<file path="src/rtl/i2c_oled_slave.sv">
// i2c_oled_slave: I2C target for SSD1306-style OLED command/data streams; define I2C_SLAVE_READ_EN to add status reads
module i2c_oled_slave #(
  parameter logic [6:0] SLAVE_ADDR = 7'h3C
) (
  input  logic       CLK,
  input  logic       RST,
  input  logic       scl_in,
  input  logic       sda_in,
  output logic       sda_oe,
  output logic       rx_valid,
  output logic [7:0] rx_data,
  output logic       rx_dc,
  output logic       busy,
  input  logic [7:0] status_in
);
  typedef enum logic [3:0] {
    IDLE, ADDR, ADDR_ACK, CTRL, CTRL_ACK, DATA, DATA_ACK, RD, RD_ACK, IGNORE
  } state_t;
`ifdef I2C_SLAVE_READ_EN
  localparam logic RD_EN = 1'b1;
`else
  localparam logic RD_EN = 1'b0;
`endif
  state_t     state_q, state_d;
  logic [2:0] scl_q, sda_q;
  logic [2:0] bit_q, bit_d;
  logic [6:0] sh_q, sh_d;
  logic       oe_q, oe_d;
  logic       busy_q, busy_d;
  logic       co_q, co_d;
  logic       dcl_q, dcl_d;
  logic       vld_q, vld_d;
  logic [7:0] data_q, data_d;
  logic       dc_q, dc_d;
`ifdef I2C_SLAVE_READ_EN
  logic       rw_q, rw_d;
  logic [7:0] tx_q, tx_d;
`else
  logic       unused_status;
  assign unused_status = ^status_in;
`endif
  logic       scl_rise, scl_fall, start_w, stop_w, last_bit, addr_ok;
  logic [7:0] byte_w;
  // [1] is the synchronized level, [2] its previous value for edge detection
  assign scl_rise = scl_q[1] & ~scl_q[2];
  assign scl_fall = ~scl_q[1] & scl_q[2];
  assign start_w  = scl_q[1] & scl_q[2] & sda_q[2] & ~sda_q[1];
  assign stop_w   = scl_q[1] & scl_q[2] & ~sda_q[2] & sda_q[1];
  assign byte_w   = {sh_q, sda_q[1]};
  assign last_bit = bit_q == 3'd7;
  assign addr_ok  = (byte_w[7:1] == SLAVE_ADDR) && (RD_EN || !byte_w[0]);
  assign sda_oe   = oe_q;
  assign rx_valid = vld_q;
  assign rx_data  = data_q;
  assign rx_dc    = dc_q;
  assign busy     = busy_q;
  // Pad synchronizers; idle bus level is high
  always_ff @(posedge CLK or posedge RST) begin
    if (RST) begin
      scl_q <= 3'b111;
      sda_q <= 3'b111;
    end else begin
      scl_q <= {scl_q[1:0], scl_in};
      sda_q <= {sda_q[1:0], sda_in};
    end
  end
  // Protocol state: bits sampled on SCL rise, SDA drive changed only on SCL fall
  always_comb begin
    state_d = state_q;
    bit_d   = bit_q;
    sh_d    = sh_q;
    oe_d    = oe_q;
    busy_d  = busy_q;
    co_d    = co_q;
    dcl_d   = dcl_q;
    vld_d   = 1'b0;
    data_d  = data_q;
    dc_d    = dc_q;
`ifdef I2C_SLAVE_READ_EN
    rw_d    = rw_q;
    tx_d    = tx_q;
`endif
    if (start_w || stop_w) begin
      state_d = start_w ? ADDR : IDLE;
      bit_d   = 3'd0;
      oe_d    = 1'b0;
      busy_d  = 1'b0;
    end else if (scl_rise) begin
      case (state_q)
        ADDR: begin
          sh_d  = byte_w[6:0];
          bit_d = bit_q + 3'd1;
          if (last_bit) begin
            state_d = addr_ok ? ADDR_ACK : IGNORE;
            busy_d  = addr_ok;
`ifdef I2C_SLAVE_READ_EN
            rw_d    = byte_w[0];
`endif
          end
        end
        CTRL: begin
          sh_d  = byte_w[6:0];
          bit_d = bit_q + 3'd1;
          if (last_bit) begin
            state_d = CTRL_ACK;
            co_d    = byte_w[7];
            dcl_d   = byte_w[6];
          end
        end
        DATA: begin
          sh_d  = byte_w[6:0];
          bit_d = bit_q + 3'd1;
          if (last_bit) begin
            state_d = DATA_ACK;
            vld_d   = 1'b1;
            data_d  = byte_w;
            dc_d    = dcl_q;
          end
        end
`ifdef I2C_SLAVE_READ_EN
        RD: bit_d = bit_q + 3'd1;
        RD_ACK: state_d = sda_q[1] ? IGNORE : RD_ACK;
`endif
        default: ;
      endcase
    end else if (scl_fall) begin
      case (state_q)
        // First fall opens the ACK slot, second fall closes it
        ADDR_ACK, CTRL_ACK, DATA_ACK: begin
          oe_d = ~oe_q;
          if (oe_q) begin
            bit_d   = 3'd0;
            state_d = state_q == ADDR_ACK ? CTRL : state_q == CTRL_ACK ? DATA : co_q ? CTRL : DATA;
`ifdef I2C_SLAVE_READ_EN
            if (state_q == ADDR_ACK && rw_q) begin
              state_d = RD;
              tx_d    = status_in;
              oe_d    = ~status_in[7];
            end
`endif
          end
        end
`ifdef I2C_SLAVE_READ_EN
        // bit_q counts rises; a wrap to 0 means all 8 bits went out
        RD: begin
          oe_d    = bit_q == 3'd0 ? 1'b0 : ~tx_q[3'd7 - bit_q];
          state_d = bit_q == 3'd0 ? RD_ACK : RD;
        end
        // Still here at the fall means the master ACKed: resend the byte
        RD_ACK: begin
          oe_d    = ~tx_q[7];
          bit_d   = 3'd0;
          state_d = RD;
        end
`endif
        default: ;
      endcase
    end
  end
  // State and output registers
  always_ff @(posedge CLK or posedge RST) begin
    if (RST) begin
      state_q <= IDLE;
      bit_q   <= 3'd0;
      sh_q    <= 7'd0;
      oe_q    <= 1'b0;
      busy_q  <= 1'b0;
      co_q    <= 1'b0;
      dcl_q   <= 1'b0;
      vld_q   <= 1'b0;
      data_q  <= 8'h00;
      dc_q    <= 1'b0;
`ifdef I2C_SLAVE_READ_EN
      rw_q    <= 1'b0;
      tx_q    <= 8'h00;
`endif
    end else begin
      state_q <= state_d;
      bit_q   <= bit_d;
      sh_q    <= sh_d;
      oe_q    <= oe_d;
      busy_q  <= busy_d;
      co_q    <= co_d;
      dcl_q   <= dcl_d;
      vld_q   <= vld_d;
      data_q  <= data_d;
      dc_q    <= dc_d;
`ifdef I2C_SLAVE_READ_EN
      rw_q    <= rw_d;
      tx_q    <= tx_d;
`endif
    end
  end
endmodule

</file>
<file path="config.mk">
export PLATFORM = asap7
export DESIGN_NAME = i2c_oled_slave
export DESIGN_NICKNAME = d
export VERILOG_FILES = /design/src/rtl/i2c_oled_slave.sv
export SDC_FILE = /design/constraint.sdc
export NUM_CORES = 1
export LEC_CHECK = 0
export BUFFER_PORTS_ARGS = -buffer_cell BUFx2_ASAP7_75t_R
export CAP_MARGIN = 10
export CORE_MARGIN = 1
export CORE_UTILIZATION = 55
export CORNER = TC
export DETAILED_ROUTE_END_ITERATION = 7
export GPL_TIMING_DRIVEN = 0
export PLACE_DENSITY = 0.77
export SETUP_SLACK_MARGIN = 15.0
export SLEW_MARGIN = 20
export SYNTH_ARGS = -nofsm -noshare
export SYNTH_HDL_FRONTEND = slang
export SYNTH_SLANG_ARGS = --single-unit
</file>
<file path="constraint.sdc">
# times in ps, capacitances in fF
create_clock -name CLK -period 530 [get_ports CLK]
set_input_delay 106 -clock CLK [delete_from_list [all_inputs] [get_ports CLK]]
set_output_delay 106 -clock CLK [all_outputs]
set_load 1 [all_outputs]
</file>
<file path="asap7_excerpts/config.mk">
# From asap7/config.mk (excerpt)
# The design's config.mk overrides what is set with ?=.
export DONT_USE_CELLS          = *x1p*_ASAP7* *xp*_ASAP7*
export DONT_USE_CELLS          += SDF* ICG*
export MIN_ROUTING_LAYER       ?= M2
export MIN_CLK_ROUTING_LAYER   ?= M4
export MAX_ROUTING_LAYER       ?= M7
</file>
<file path="asap7_excerpts/tech.lef">
# From asap7/lef/asap7_tech_1x_201209.lef (excerpt)
LAYER M2
  TYPE ROUTING ;
  DIRECTION HORIZONTAL ;
  WIDTH 0.018 ;
  PITCH 0.045 0.036 ;
END M2
LAYER M3
  TYPE ROUTING ;
  DIRECTION VERTICAL ;
  PITCH 0.036 ;
  WIDTH 0.018 ;
END M3
LAYER M4
  TYPE ROUTING ;
  DIRECTION HORIZONTAL ;
  PITCH 0.048 ;
  WIDTH 0.024 ;
END M4
LAYER M5
  TYPE ROUTING ;
  DIRECTION VERTICAL ;
  PITCH 0.048 ;
  WIDTH 0.024 ;
END M5
LAYER M6
  TYPE ROUTING ;
  DIRECTION HORIZONTAL ;
  PITCH 0.064 ;
  WIDTH 0.032 ;
END M6
LAYER M7
  TYPE ROUTING ;
  DIRECTION VERTICAL ;
  PITCH 0.064 ;
  WIDTH 0.032 ;
  TYPE ROUTING ;
  DIRECTION VERTICAL ;
END M7
# From asap7/lef/asap7sc7p5t_28_R_1x_220121a.lef (excerpt)
SITE asap7sc7p5t
  CLASS CORE ;
  SIZE 0.054 BY 0.270 ;
END asap7sc7p5t
</file>
<file path="asap7_excerpts/setRC.tcl">
# From asap7/setRC.tcl (excerpt)
# Resistance in kohm and capacitance in fF, per um of wire. Final timing uses extracted values instead.
set_layer_rc -layer M2 -resistance 4.62311E-02 -capacitance 1.84542E-01
set_layer_rc -layer M3 -resistance 3.63251E-02 -capacitance 1.53955E-01
set_layer_rc -layer M4 -resistance 2.03083E-02 -capacitance 1.89434E-01
set_layer_rc -layer M5 -resistance 1.93005E-02 -capacitance 1.71593E-01
set_layer_rc -layer M6 -resistance 1.18619E-02 -capacitance 1.76146E-01
set_layer_rc -layer M7 -resistance 1.25311E-02 -capacitance 1.47030E-01
set_wire_rc -signal -resistance 3.23151E-02 -capacitance 1.73323E-01
set_wire_rc -clock -resistance 5.13971E-02 -capacitance 1.44549E-01
</file>
<file path="asap7_excerpts/cells.lib">
/* Parts of the Liberty data used for synthesis and timing (excerpt, values as in the source).
   Cells: for some kinds of gate, the type with the most instances after synthesis (run 1). It also
   covers part of the worst setup path after layout (run 1). Delay tables are given for some arcs of
   that path, cut to the rows and columns near its slews and loads. Units and nominal conditions,
   the same in each file, are given once. Everything else is left out. */
/* asap7/lib/NLDM/asap7sc7p5t_INVBUF_RVT_TT_nldm_220122.lib.gz */
library (asap7sc7p5t_INVBUF_RVT_TT_nldm_211120) {
  delay_model : table_lookup;
  capacitive_load_unit (1,ff);
  leakage_power_unit : "1pW";
  time_unit : "1ps";
  voltage_unit : "1V";
  nom_temperature : 25;
  nom_voltage : 0.7;
  operating_conditions (PVT_0P7V_25C) {
    process : 1;
    temperature : 25;
    voltage : 0.7;
  }
  lu_table_template (delay_template_7x7_x1) {
    variable_1 : input_net_transition;
    variable_2 : total_output_net_capacitance;
  }
  cell (INVx1_ASAP7_75t_R) {
    area : 0.04374;
    leakage_power () {
      value : 51.1588;
    }
    pin (Y) {
      direction : output;
      function : "!A";
      max_capacitance : 46.08;
      timing () {
        related_pin : "A";
        timing_sense : negative_unate;
        timing_type : combinational;
        cell_fall (delay_template_7x7_x1) {
          index_1 ("20, 40, 80, 160");
          index_2 ("0.72, 1.44, 2.88, 5.76");
          values ( \
            "10.1061, 13.3743, 18.4017, 27.697", \
            "13.269, 17.8226, 24.5832, 35.049", \
            "17.3575, 23.7179, 33.1966, 47.1425", \
            "22.5185, 31.2389, 44.3655, 63.7283" \
          );
        }
      }
    }
    pin (A) {
      direction : input;
      capacitance : 0.619928;
    }
  }
}
/* asap7/lib/NLDM/asap7sc7p5t_OA_RVT_TT_nldm_211120.lib.gz */
library (asap7sc7p5t_OA_RVT_TT_nldm_211120) {
  lu_table_template (delay_template_7x7_x1) {
    variable_1 : input_net_transition;
    variable_2 : total_output_net_capacitance;
  }
  cell (OA21x2_ASAP7_75t_R) {
    area : 0.10206;
    leakage_power () {
      value : 177.822;
    }
    pin (Y) {
      direction : output;
      function : "(A1 * B) + (A2 * B)";
      max_capacitance : 92.16;
      timing () {
        related_pin : "A2";
        timing_sense : positive_unate;
        timing_type : combinational;
        cell_rise (delay_template_7x7_x1) {
          index_1 ("10, 20, 40");
          index_2 ("1.44, 2.88");
          values ( \
            "21.9589, 25.6327", \
            "25.0815, 28.7889", \
            "30.4579, 34.2161" \
          );
        }
      }
    }
    pin (A1) {
      direction : input;
      capacitance : 0.554684;
    }
    pin (A2) {
      direction : input;
      capacitance : 0.584891;
    }
    pin (B) {
      direction : input;
      capacitance : 0.572654;
    }
  }
}
/* asap7/lib/NLDM/asap7sc7p5t_SEQ_RVT_TT_nldm_220123.lib */
library (asap7sc7p5t_SEQ_RVT_TT_nldm_220123) {
  lu_table_template (delay_template_7x7) {
    variable_1 : input_net_transition;
    variable_2 : total_output_net_capacitance;
  }
  cell (DFFASRHQNx1_ASAP7_75t_R) {
    area : 0.37908;
    leakage_power () {
      value : 288.555;
    }
    pin (QN) {
      direction : output;
      function : "IQN";
      max_capacitance : 46.08;
      timing () {
        related_pin : "CLK";
        timing_sense : non_unate;
        timing_type : rising_edge;
        cell_rise (delay_template_7x7) {
          index_1 ("20, 40");
          index_2 ("2.88, 5.76, 11.52");
          values ( \
            "70.0939, 84.197, 108.496", \
            "75.668, 89.7751, 114.05" \
          );
        }
      }
    }
    pin (CLK) {
      direction : input;
      capacitance : 0.462899;
    }
    pin (D) {
      direction : input;
      capacitance : 0.561679;
    }
    pin (RESETN) {
      direction : input;
      capacitance : 0.73979;
    }
    pin (SETN) {
      direction : input;
      capacitance : 1.07945;
    }
    ff (IQN,IQNN) {
      clear : "!SETN";
      clocked_on : "CLK";
      next_state : "!D";
      preset : "!RESETN";
    }
  }
}
/* asap7/lib/NLDM/asap7sc7p5t_SIMPLE_RVT_TT_nldm_211120.lib.gz */
library (asap7sc7p5t_SIMPLE_RVT_TT_nldm_211120) {
  lu_table_template (delay_template_7x7_x1) {
    variable_1 : input_net_transition;
    variable_2 : total_output_net_capacitance;
  }
  cell (NOR2x1_ASAP7_75t_R) {
    area : 0.08748;
    pin (Y) {
      direction : output;
      function : "(!A * !B)";
      max_capacitance : 46.08;
      timing () {
        related_pin : "A";
        timing_sense : negative_unate;
        timing_type : combinational;
        cell_rise (delay_template_7x7_x1) {
          index_1 ("20, 40, 80");
          index_2 ("2.88, 5.76");
          values ( \
            "22.4117, 33.688", \
            "27.3509, 39.1046", \
            "34.468, 48.3573" \
          );
        }
      }
    }
    pin (A) {
      direction : input;
      capacitance : 1.00136;
    }
    pin (B) {
      direction : input;
      capacitance : 1.01718;
    }
  }
  cell (OR4x1_ASAP7_75t_R) {
    area : 0.10206;
    pin (Y) {
      direction : output;
      function : "(A) + (B) + (C) + (D)";
      max_capacitance : 46.08;
      timing () {
        related_pin : "A";
        timing_sense : positive_unate;
        timing_type : combinational;
        cell_fall (delay_template_7x7_x1) {
          index_1 ("20, 40, 80");
          index_2 ("5.76, 11.52, 23.04");
          values ( \
            "56.5837, 76.3293, 114.017", \
            "62.2446, 81.9758, 119.677", \
            "71.8602, 91.7959, 129.553" \
          );
        }
      }
    }
    pin (A) {
      direction : input;
      capacitance : 0.596175;
    }
    pin (B) {
      direction : input;
      capacitance : 0.551855;
    }
    pin (C) {
      direction : input;
      capacitance : 0.547777;
    }
    pin (D) {
      direction : input;
      capacitance : 0.567232;
    }
  }
}
</file>
**Word-level counts from Yosys, hierarchy flattened**

Cells that the tools add are included.

- Output and inout port bits: 12
- Input port bits: 12
- Word-level logic and storage cells: 92
- Bits in registers: 34

- Multiplexer cells: 32
- Bitwise logic cells: 13
- Equality and inequality tests: 14
- Reductions and logical operators: 20
- $add $sub $neg: 1

Operators with widths:

| kind | count |
|---|---|
| $mux W4 | 9 |
| $mux W3 | 9 |
| $mux W1 | 13 |
| $eq A4 B3 Y1 const B | 3 |
| $ne A4 B4 Y1 const B | 3 |
| $pmux W4 S3 | 1 |
| $reduce_and A4 Y1 | 3 |
| $reduce_bool A2 Y1 | 5 |
| $reduce_and A3 Y1 | 3 |
| $reduce_bool A3 Y1 | 3 |
| $eq A4 B2 Y1 const B | 2 |
| $and A1 B1 Y1 | 7 |
| $eq A7 B6 Y1 const B | 1 |
| $reduce_and A7 Y1 | 1 |
| $not A1 Y1 | 6 |
| $reduce_or A3 Y1 | 2 |
| $ne A5 B1 Y1 const B | 1 |
| $eq A4 B1 Y1 const B | 1 |
| $add A3 B1 Y3 const B | 1 |
| $eq A3 B3 Y1 const B | 1 |
| $ne A3 B2 Y1 const B | 1 |
| $ne A2 B1 Y1 const B | 1 |
| $logic_and A1 B1 Y1 | 1 |
| $logic_not A1 Y1 | 1 |
| $logic_or A1 B1 Y1 | 1 |

**Depth between registers and ports, before layout**

Gate-level depths: netlist (run 1).

- Depth after elaboration: 8
- Gate-level depth with buffers: 7
- Gate-level depth less buffers: 5

**Worst setup path after synthesis (run 1)**

Ideal clock, no wire load.

- Path type: register to register
- From: register state_q[1]
- To: register state_q[0]
- Buffers on the path: 2
- Library setup time: 7.6 ps
- Setup slack: 251.7 ps
- Period minus slack after synthesis: 278.3 ps
- Cell stages (with the launch flop): 8
- Data arrival time: 270.7 ps
- Data required time: 522.4 ps
- Path through: DFFASRHQNx1 > BUFx6f > AND2x4 > OR5x1 > OA211x2 > BUFx6f > OR4x1 > AND2x4

- Word-level cells in the longest chain between the ends: 8
- Elaborated cells on any way between the ends: 21
- Classes of those cells: eq/ne (10); mux (8); reduce/logical (3)

Ends and longest elaborated chain:

| item | line | RTL |
|---|---|---|
| from (decl) | 24 | `state_t state_q, state_d;` |
| from (signal assigned) | 178 | `state_q <= state_d;` |
| $eq A4 B3 Y1 | 127, 133 |  |
| $mux W3 (2 in a row) | 133 | `state_d = state_q == ADDR_ACK ? CTRL : state_q == CTRL_ACK ? DATA : co_q ? CTRL : DATA;` |
| $mux W4 | 131 | `if (oe_q) begin` |
| $mux W4 | 127 | `case (state_q)` |
| $mux W4 | 126 | `end else if (scl_fall) begin` |
| $mux W4 | 88 | `end else if (scl_rise) begin` |
| $mux W4 | 83 | `if (start_w \|\| stop_w) begin` |

Parallel ways exist; a longest one is shown, timed or not. The select of a mux whose other input is x is not followed.
A chain may end at the register's enable or synchronous reset.

**Worst setup path after layout (run 1)**

- From: register state_q[3]
- To: register data_q[1] (netlist: rx_data[1])

- Word-level cells in the longest chain between the ends: 2

Ends and longest elaborated chain:

| item | line | RTL |
|---|---|---|
| $eq A4 B3 Y1 | 89 | `case (state_q)` |
| $reduce_and A4 Y1 (no line) | -- |  |
| to (signal assigned) | 186 | `data_q <= data_d;` |
| to (decl) | 33 | `logic [7:0] data_q, data_d;` |

Every way passes these cells.

**Cells and area after synthesis (run 1), for the excerpt's cell types**

Instances and area:

| cell | count | area of all instances (um^2) |
|---|---|---|
| DFFASRHQNx1 | 34 | 12.889 |
| INVx1 | 27 | 1.181 |
| OA21x2 | 19 | 1.939 |
| OR4x1 | 4 | 0.408 |
| NOR2x1 | 4 | 0.350 |
| types not in the excerpt (22) | 82 | 8.019 |
| all cells | 170 | 24.786 |

**Worst setup path after layout (run 1), arc by arc**

With extracted wires. A load is pins plus wire; the timer also models wire resistance, so a delay can differ from the table's value at that load.

- Path type: register to register
- Launch clock arrival: 51.8 ps

Arc by arc:

| cell | timing arc | transitions | input wire delay (ps) | slew at the input (ps) | load (fF) | cell delay (ps) |
|---|---|---|---|---|---|---|
| DFFASRHQNx1 | CLK -> QN | rise -> rise | 0.0 | 32.5 | 4.85 | 82.8 |
| INVx1 | A -> Y | rise -> fall | 0.8 | 58.4 | 2.76 | 27.8 |
| OR4x1 | A -> Y | fall -> fall | 0.1 | 32.1 | 5.95 | 60.3 |
| NOR2x1 | A -> Y | fall -> rise | 0.8 | 50.8 | 5.30 | 39.4 |
| BUFx2 | A -> Y | rise -> rise | 0.5 | 55.7 | 7.05 | 42.3 |
| OA21x2 | A2 -> Y | rise -> rise | 1.1 | 36.7 | 1.02 | 28.5 |

- Data arrival time: 336.2 ps
- Data required time: 566.0 ps
- Setup slack: 229.7 ps

==> results of run 1 <==
[cells by family (layout without fill, tap and decap cells)]
logic type | after synthesis | in the layout | share of synthesized area
AOI/OAI and AO/OA | 37 | 37 | 0.159
xor gates and xnor gates | 2 | 2 | 0.0129
buffers and inverters | 38 | 61 | 0.0888
DFF | 34 | 34 | 0.520
other | 1 | 34 | 0.00176
and+or+nand+nor | 58 | 58 | 0.217
[power groups by stage]
stage          combinational [W]  clock (W)  sequential (W)
6_report               0.0000719  0.0000428       0.0000896
5_1_grt                0.0000753  0.0000458       0.0000905
4_1_cts                0.0000719  0.0000438       0.0000896
3_5_place_dp           0.0000715          0       0.0000917
3_3_place_gp           0.0000699          0       0.0000915
2_1_floorplan          0.0000644          0       0.0000905
[final cells by class]
type	instances	area share
Sequential cell	34	0.438
Multi-Input combinational cell	97	0.328
Tie cell	34	0.0505
Tap cell	48	0.0476
Inverter	29	0.0446
Timing Repair Buffer	15	0.0372
Buffer	9	0.0307
Clock buffer	6	0.0183
Clock inverter	2	0.00496
[through the flow]
stage	setup slack, ps	utilization	hold slack (ps)	std cells
CTS	233	0.684	45.9	274
floorplan	252	-	46.6	203
detailed placement	241	0.668	47.7	266
finish	230	0.684	45.8	274
global placement	240	0.667	46.8	266
global route	219	0.684	44.0	274
[layer usage]
layer,vias to the layer above,track usage,routed length (µm)
M1,632,-,-
M6,0,0,0
M5,0,0.0241,11
M3,73,0.142,200
M7,-,0,0
M4,16,0.0236,25
M2,914,0.136,140
[cell usage in the layout, fill, tap and decap left out]
cell / count
DFFASRHQNx1: 34
TIEHIx1: 34
INVx1: 26
BUFx2: 24
OA21x2: 19
NAND2x1: 16
AND3x1: 11
OR3x1: 9
AO21x1: 6
AOI21x1: 5
NOR2x1: 4
OR4x1: 4
OA211x2: 4
AND2x2: 4
INVx2: 3
BUFx6f: 3
AND4x1: 3
BUFx3: 2
AND2x4: 2
OR5x1: 2
OR2x2: 2
INVx3: 2
XNOR2x2: 1
XOR2x2: 1
AOI211x1: 1
AO221x1: 1
OR4x2: 1
OAI21x1: 1
BUFx8: 1
[registers in the layout, summed over array words and instances (netlist names)]
name,cells
busy,1
scl_q,3
sda_q,3
dcl_q,1
rx_valid,1
state_q,4
rx_dc,1
sda_oe,1
sh_q,7
co_q,1
rx_data,8
bit_q,3
[worst max path at each step]
stage	to	slack, ps
finish	rx_data[1]$_DFFE_PP0P_	230
global route	rx_data[1]$_DFFE_PP0P_	219
CTS	rx_data[2]$_DFFE_PP0P_	233
detailed placement	rx_data[2]$_DFFE_PP0P_	241
global placement	scl_q[2]$_DFF_PP1_	240
floorplan	state_q[0]$_DFFE_PP0P_	252
==> qor.csv, run 1 <==
stage;metric;value;unit
critical_path;CP bufs+invs;2;
timing;Slew @ Worst Pin;159;ps
finish;Register Area;12.9;µm²
min_path;Hold Path End;scl_q[1]$_DFF_PP1_;
place;HPWL after detailed placement;281;µm
clock_tree;post-CTS sizing;0;
yosys;FF+latch count, synth;34;
critical_path;crit end category;register;
timing;Layout Skew;5.08;ps
yosys;synth unique cells;27;
clock_tree;Hold-fix buffers, CTS;0;
die;DIE AREA;75.9;µm²
global_routing;first-pass GRT wire length;650;µm
die;core area;43.0;µm²
power;Comb power frac;0.352;
min_path;Worst Hold Class;reg -> reg;
yosys;area leader, netlist;DFFASRHQNx1;
die;Die Span Y;8.71;µm
timing;unrepaired setup endpoints after global routing;false;
power;Worst IR Drop VDD;1.60;mV
min_path;Worst Hold Depth;1;
critical_path;beginning of the critical path;state_q[3]$_DFFE_PP0P_;
critical_path;Worst R2R End;rx_data[1]$_DFFE_PP0P_;
yosys;Yosys warning count;1;
routing;Initial DRT Pass Iterations;2;
critical_path;Critical Path, Cell by Cell;INVx1 -> OR4x1 -> NOR2x1 -> BUFx2 -> OA21x2;
timing;Final Hold Fails;0;
power;Pleak;20.4;nW
routing;drt total wl;378;µm
yosys;Seq/Total Area, Yosys;0.520;
global_routing;GRT Residual Overflow;0;
routing;DR DRC count;0;
critical_path;Reg2Reg Depth;5;
critical_path;Critical Path RT;566;ps
power;reported net switching power;0.0000744;W
critical_path;worst-path maximum fanout;10;
outcome;outcome;finished clean;
critical_path;worst stage delay on the critical path;83;ps
yosys;Avg Inst Size Synth;0.146;µm²
die;Starting Density;0.576;
finish;design area;29.4;µm²
power;Design Power;0.000204;W
yosys;Mapped Area;24.8;µm²
timing;Final min period;300;ps
yosys;ys flop type;DFFASRHQNx1;
clock_tree;Reg clk slew, reported paths;33;ps
clock_tree;Post-CTS Setup Inserts;0;
power;clock power share;0.210;
place;input/output buffers;15;
timing;Max Slew Vio Count;0;
clock_tree;H-tree depth;2;
routing;DR vias/cell;5.97;
global_routing;total track usage;0.0668;
yosys;Post-synth top cells;DFFASRHQNx1 (34), INVx1 (27), OA21x2 (19), NAND2x1 (16), AND3x1 (11);
power;Pwr Density;6950;mW/mm²
yosys;Synth async-reset ratio;1.00;
finish;share of layout cells above drive strength 1;0.305;
critical_path;worst r2r src;state_q[3]$_DFFE_PP0P_;
timing;final setup violation count;0;
power;Seq pwr share;0.438;
min_path;worst hold start;scl_q[0]$_DFF_PP1_;
clock_tree;clock buffer depth;2;
place;placed cell areas;28.7;µm²
finish;Final nets;237;
timing;Max transition margin;0.504;
clock_tree;Sink Count;34;
power;Internal;0.000130;W
yosys;Cells after Synth;170;
timing;setup TNS;0;ps
clock_tree;Num CTS Buffers;5;
routing;Initial DRC Count;21;
clock_tree;CTS tree;done;
critical_path;Worst setup SP type;register;
finish;area of the multi-input gates;9.65;µm²
clock_tree;clock root cell;BUFx2;
routing;via count;1635;
die;Die X;8.71;µm
finish;number of diodes;0;
yosys;Synth area leaders;DFFASRHQNx1 (52%), OA21x2 (7.8%), NAND2x1 (5.6%);
die;num ports;24;
yosys;count leader, synth;DFFASRHQNx1;
timing;max frequency;3330;MHz
routing;Routed wire per std cell;1.38;µm
critical_path;crit path max-delay cell type;DFFASRHQNx1;
power;Net Sw Frac;0.364;
critical_path;reg-to-reg slack, setup;230;ps
global_routing;largest net degree at the start of global routing;35;
die;Site Rows;24;
place;Final Wtd Congestion;0.495;
critical_path;Worst EP arrival;336;ps
finish;FILL cells;237;
global_routing;vias in the first global route;1530;
finish;Area Overhead vs Synth;18.7;%
routing;Routed Antenna Nets;0;
critical_path;Critical Path Stages;5;
timing;Final period util;0.567;
clock_tree;Worst-Skew Late Latency;52;ps
yosys;post-synth top area share;0.520;
run;number of max-cap violations;0;
critical_path;crit path kind;reg -> reg;
critical_path;Top delay family on crit path;simple AND/OR/NAND/NOR gates;
(Power assumes the default switching activity.)
==> run 2, diff against run 1 <==
Clock period 530 ps to 280 ps, I/O delays scaled along.
==> run 2 against run 1 <==
  * Clock skew grew 0.99 ps
  * Sequential cell count is the same
  * Fmax rose by 7.3%
  * Register-to-register slack worse by 230 ps
  * Global-route usage is 0.65 points higher
  * Die area did not move
  * Critical path type unchanged
  * Largest cell class unchanged
  * Largest power group is now combinational logic
==> qor.csv, run 2 (synthesized netlist as in run 1, its figures left out) <==
stage;metric;value;unit;change
timing;final setup violation count;0;;unchanged
timing;Slew @ Worst Pin;150;ps;-8.65 ps
global_routing;total track usage;0.0733;;+0.00646
critical_path;beginning of the critical path;state_q[1]$_DFFE_PP0P_;;
critical_path;crit end category;register;;
global_routing;first-pass GRT wire length;709;µm;+9.1%
min_path;Hold Path End;sda_q[0]$_DFF_PP1_;;
finish;post-route insts no fill;296;;+8.0%
timing;Final Hold Fails;0;;unchanged
power;Worst IR Drop VDD;3.21;mV;+100%
place;Final Wtd Congestion;0.508;;+2.5%
timing;Max transition margin;0.531;;+0.0270
timing;max frequency;3570;MHz;+7.3%
routing;Initial DRT Pass Iterations;3;;+1
routing;via count;1736;;+6.2%
die;core area;43.0;µm²;unchanged
global_routing;routing usage on M2;0.155;;+0.0192
critical_path;Worst EP arrival;335;ps;about the same
clock_tree;clock buffer depth;2;;unchanged
clock_tree;CTS tree;done;;
global_routing;vias in the first global route;1549;;+1.2%
global_routing;largest net degree at the start of global routing;35;;unchanged
timing;setup TNS;0;ps;unchanged
clock_tree;clock root cell;BUFx2;;
routing;DR DRC count;0;;unchanged
finish;Area Overhead vs Synth;27.6;%;
finish;max reg flops;8;;unchanged
routing;Initial DRC Count;21;;unchanged
place;Inst Count DP;266;;unchanged
die;num ports;24;;unchanged
min_path;Worst Hold Class;in -> reg;;
power;Pleak;24.1;nW;+18%
routing;Routed Antenna Nets;0;;unchanged
min_path;worst hold start;sda_in;;
place;HPWL after detailed placement;292;µm;+3.9%
clock_tree;Worst-Skew Late Latency;53;ps;about the same
clock_tree;Sink Count;34;;unchanged
die;DIE AREA;75.9;µm²;unchanged
clock_tree;Reg clk slew, reported paths;35;ps;+2 ps
timing;Final period util;0.999;;+0.433
global_routing;most congested layer reported by global routing;M2;;
routing;Routed wire per std cell;1.44;µm;+4.3%
power;Pwr Density;13400;mW/mm²;+92%
finish;FILL cells;215;;-9.3%
finish;most frequent cells in the layout;DFFASRHQNx1 (34), TIEHIx1 (34), INVx1 (26);;
global_routing;GRT Residual Overflow;0;;unchanged
critical_path;Worst setup SP type;register;;
place;input/output buffers;15;;unchanged
die;Die X;8.71;µm;unchanged
clock_tree;H-tree depth;2;;unchanged
critical_path;reg-to-reg slack, setup;0.2;ps;-229 ps
die;Starting Density;0.576;;unchanged
critical_path;worst-path maximum fanout;6;;-4
timing;Max Slew Vio Count;0;;unchanged
global_routing;GRT M4 Usage;0.0263;;+0.00268
min_path;Worst Hold Depth;2;;+1
outcome;outcome;finished clean;;
critical_path;Worst R2R End;state_q[0]$_DFFE_PP0P_;;
die;Die Span Y;8.71;µm;unchanged
run;number of max-cap violations;0;;unchanged
finish;share of layout cells above drive strength 1;0.383;;+0.0778
critical_path;crit path kind;reg -> reg;;
timing;Layout Skew;6.07;ps;+0.988 ps
routing;drt total wl;426;µm;+13%
timing;Final min period;280;ps;-20.5 ps
die;Site Rows;24;;unchanged
critical_path;Reg2Reg Depth;7;;+2
critical_path;Critical Path RT;336;ps;-230 ps
routing;DR vias/cell;5.86;;-1.7%
finish;number of diodes;0;;unchanged
clock_tree;Num CTS Buffers;5;;unchanged
critical_path;worst r2r src;state_q[1]$_DFFE_PP0P_;;
timing;unrepaired setup endpoints after global routing;true;;
finish;Final nets;259;;+9.3%
global_routing;M3 Resource Use GR;0.152;;+0.00995
[run 2: cell types whose count changed in the layout (fill, tap and decap cells not counted), sizes merged]
cell	change
BUF	+22
[run 2: layer usage]
| metal | wire, µm | vias up |
|---|---|---|
| M7 | 0 | - |
| M1 | - | 676 |
| M3 | 220 | 100 |
| M5 | 13 | 0 |
| M2 | 154 | 942 |
| M4 | 37 | 18 |
| M6 | 0 | 0 |
[run 2: metrics by stage]
stage	instance area, µm²	utilization	total power [W]	hold slack (ps)	worst slack, ps
global placement	28.7	0.668	0.000306	46.8	-6.94
CTS	31.2	0.724	0.000416	14.3	3.65
detailed placement	28.8	0.668	0.000309	47.1	-10.0
floorplan	26.2	-	0.000293	45.6	10.8
global route	31.6	0.735	0.000437	10.5	-1.12
finish	31.6	0.735	0.000423	15.7	0.241
[run 2: worst max path at each step]
stage / to / slack (ps)
6_report: state_q[0]$_DFFE_PP0P_ / 0.2
5_1_grt: state_q[0]$_DFFE_PP0P_ / -1
4_1_cts: state_q[0]$_DFFE_PP0P_ / 4
3_5_place_dp: rx_data[1]$_DFFE_PP0P_ / -10
3_3_place_gp: rx_data[2]$_DFFE_PP0P_ / -7
2_1_floorplan: state_q[0]$_DFFE_PP0P_ / 11
[run 2: power breakdown]
| group | switching (W) | internal [W] |
|---|---|---|
| logic | 0.0000819 | 0.0000910 |
| clock network | 0.0000493 | 0.0000330 |
| registers | 0.0000205 | 0.000147 |
[run 2: area by class of cell]
class	count	area [µm²]	share of cell area
clock inverter	2	0.146	0.00461
inverter	29	1.31	0.0415
clock buffer	6	0.539	0.0171
sequential	34	12.9	0.407
tie	34	1.49	0.0470
buffer	8	0.948	0.0300
tap	48	1.40	0.0442
multi-input combinational	97	9.80	0.310
timing repair buffer	38	3.12	0.0986
[run 2: timing repair]
item | in CTS | in global routing
gates cloned | 0 | 1
setup buffers | 15 | 5
endpoints found under the setup margin | 20 | 19
hold buffers | 2 | 0
resized for setup | 5 | 2
hold endpoints to repair | 2 | 0
pin swaps | 2 | 2
[run 2: critical path, cell delays in order, from the launching register on]
cell and delay, ps:
DFFASRHQNx1 67, BUFx6f 25, AND2x4 19, OR5x1 45, OA211x2 44, BUFx6f 22, OR4x1 38, AND2x4 20
==> run 3, diff against run 2 <==
Settings changed: CTS_CLUSTER_SIZE set to 40, MAX_ROUTING_LAYER set to M5.
==> run 3 against run 2 <==
  * Total power rose by 1.2%
  * Critical path type unchanged
  * Clock-buffer cell count unchanged
  * Global-route usage up 2.2 points
  * Routed wire length rose by 1.4%
  * Clock power down 0.5%
  * Sequential cell count unchanged
  * Register-to-register slack better by 3 ps
  * Utilization up 0.51 points
  * Highest routed layer unchanged
  * Hold slack better by 0.46 ps
==> qor.csv, run 3 (synthesized netlist as in run 1, its figures left out) <==
stage;metric;value;unit;change
finish;share of layout cells above drive strength 1;0.388;;+0.00494
clock_tree;Num CTS Buffers;5;;unchanged
clock_tree;Worst-Skew Late Latency;52;ps;about the same
timing;Max Slew Vio Count;0;;unchanged
power;reported net switching power;0.000153;W;+0.54%
finish;Area Overhead vs Synth;28.5;%;
global_routing;total track usage;0.0951;;+0.0218
routing;drt total wl;432;µm;+1.4%
finish;most frequent cells in the layout;DFFASRHQNx1 (34), TIEHIx1 (34), INVx1 (26);;
run;number of max-cap violations;0;;unchanged
power;Worst IR Drop VDD;3.22;mV;+0.36%
die;num ports;24;;unchanged
timing;Hold WS;16.2;ps;+0.457 ps
place;HPWL after detailed placement;292;µm;unchanged
clock_tree;CTS tree;done;;
global_routing;largest net degree at the start of global routing;35;;unchanged
routing;Routed wire per std cell;1.45;µm;+0.73%
finish;max reg flops;8;;unchanged
outcome;outcome;finished clean;;
routing;M4 WL post-DR;39;µm;+5.4%
critical_path;crit end category;register;;
power;Design Power;0.000428;W;+1.2%
timing;Layout Skew;5.26;ps;-0.813 ps
power;Seq pwr share;0.392;;-0.004
critical_path;Critical Path RT;334;ps;about the same
critical_path;worst-path maximum fanout;9;;+3
finish;Final nets;261;;+0.77%
clock_tree;H-tree depth;2;;unchanged
clock_tree;Sink Count;34;;unchanged
place;pre-CTS WS;-10.1;ps;-0.0464 ps
die;Site Rows;24;;unchanged
global_routing;vias in the first global route;1548;;-0.065%
routing;M3 wire length;226;µm;+2.7%
routing;Routed Antenna Nets;0;;unchanged
finish;FILL cells;219;;+1.9%
critical_path;Worst R2R End;state_q[0]$_DFFE_PP0P_;;
timing;Final Hold Fails;0;;unchanged
place;Final Wtd Congestion;0.549;;+8.1%
die;DIE AREA;75.9;µm²;unchanged
die;Starting Density;0.576;;unchanged
routing;DR DRC count;0;;unchanged
critical_path;reg-to-reg slack, setup;3;ps;+3 ps
clock_tree;Reg clk slew, reported paths;33;ps;about the same
critical_path;worst stage delay on the critical path;67;ps;about the same
routing;M2 WL;153;µm;-0.65%
finish;number of diodes;0;;unchanged
clock_tree;clock root cell;BUFx2;;
timing;Slew @ Worst Pin;150;ps;+0.0322 ps
critical_path;Critical Path, Cell by Cell;BUFx6f -> AND2x4 -> OR5x1 -> OA211x2 -> BUFx6f -> OR4x1 -> AND2x4;;
min_path;Hold Path End;sda_q[0]$_DFF_PP1_;;
power;Net Sw Frac;0.357;;-0.00223
critical_path;worst r2r src;state_q[1]$_DFFE_PP0P_;;
critical_path;Reg2Reg Depth;7;;unchanged
power;Comb power frac;0.417;;+0.008
timing;final setup violation count;0;;unchanged
routing;DR vias/cell;5.85;;-0.33%
critical_path;crit path kind;reg -> reg;;
min_path;worst hold start;sda_in;;
min_path;Worst Hold Depth;2;;unchanged
global_routing;GRT Residual Overflow;0;;unchanged
place;input/output buffers;15;;unchanged
clock_tree;clock buffer depth;2;;unchanged
die;core area;43.0;µm²;unchanged
die;Die X;8.71;µm;unchanged
die;Die Span Y;8.71;µm;unchanged
routing;Initial DRT Pass Iterations;3;;unchanged
routing;Initial DRC Count;11;;-48%
global_routing;first-pass GRT wire length;708;µm;-0.14%
power;Internal;0.000275;W;+1.5%
power;clock power share;0.191;;-0.004
timing;Final min period;277;ps;-3.16 ps
power;Pleak;24.5;nW;+1.9%
routing;via count;1742;;+0.35%
min_path;Worst Hold Class;in -> reg;;
timing;unrepaired setup endpoints after global routing;true;;
timing;setup ws final;3.40;ps;+3.16 ps
power;Pwr Density;13400;mW/mm²;+0.47%
timing;max frequency;3620;MHz;+1.1%
timing;Max transition margin;0.531;;about the same
critical_path;Worst setup SP type;register;;
critical_path;Worst EP arrival;331;ps;-4 ps
critical_path;crit path max-delay cell type;DFFASRHQNx1;;
timing;Final period util;0.988;;-0.0113
[run 3: changes by cell type in the layout (fill, tap and decap cells not counted), sizes merged]
| cell | change |
|---|---|
| BUF | +2 |
[run 3: area by class of cell]
type	count	area [µm²]	share of cell area
sequential	34	12.9	0.405
multi-input combinational	97	9.80	0.308
timing repair buffer	40	3.31	0.104
tap	48	1.40	0.0439
clock buffer	6	0.539	0.0169
inverter	29	1.31	0.0412
tie	34	1.49	0.0467
clock inverter	2	0.146	0.00458
buffer	8	0.977	0.0307
[run 3: worst max-delay path by stage]
| stage | depth (start not counted) | startpoint | to |
|---|---|---|---|
| 5_1_grt | 7 | state_q[1]$_DFFE_PP0P_ | state_q[0]$_DFFE_PP0P_ |
| 6_report | 7 | state_q[1]$_DFFE_PP0P_ | state_q[0]$_DFFE_PP0P_ |
| 3_3_place_gp | 5 | state_q[3]$_DFFE_PP0P_ | rx_data[2]$_DFFE_PP0P_ |
| 4_1_cts | 7 | state_q[1]$_DFFE_PP0P_ | state_q[0]$_DFFE_PP0P_ |
| 2_1_floorplan | 6 | sda_q[1]$_DFF_PP1_ | state_q[0]$_DFFE_PP0P_ |
| 3_5_place_dp | 5 | state_q[3]$_DFFE_PP0P_ | rx_data[1]$_DFFE_PP0P_ |
[run 3: layer usage]
metal,global-route usage,vias to the layer above,share of wire
M1,-,680,-
M2,0.155,946,0.35
M3,0.152,97,0.52
M4,0.0252,19,0.090
M5,0.0241,0,0.028
M6,-,0,0
M7,-,-,0
[run 3: through the flow]
| step | std cells | setup TNS, ps | cell area [µm²] | utilization |
|---|---|---|---|---|
| after floorplan | 203 | 0 | 26.2 | - |
| after global placement | 266 | -57.1 | 28.7 | 0.668 |
| after detailed placement | 266 | -78.6 | 28.8 | 0.668 |
| after CTS | 291 | 0 | 31.2 | 0.724 |
| after global routing | 298 | -0.00852 | 31.9 | 0.740 |
| final | 298 | 0 | 31.9 | 0.740 |
[run 3: repair_timing]
action / 4_1_cts / 5_1_grt
setup endpoints to repair: 20 / 19
pin swaps: 2 / 1
setup buffers: 15 / 8
gates resized for setup: 5 / 3
hold buffers: 2 / 0
hold endpoints to repair: 2 / 0
[run 3: worst max-delay path, delay by kind of cell (launching register included)]
family                 cells  cell delay (ps)
AO/OA/AOI/OAI              1               42
buffers and inverters      2               47
flip-flops                 1               67
AND/OR/NAND/NOR            4              121
[run 3: power by group through the flow]
stage	clock, W	combinational [W]	sequential [W]
3_5_place_dp	0	0.000135	0.000174
3_3_place_gp	0	0.000132	0.000173
6_report	0.0000819	0.000178	0.000168
2_1_floorplan	0	0.000122	0.000171
5_1_grt	0.0000874	0.000185	0.000169
4_1_cts	0.0000831	0.000165	0.000168
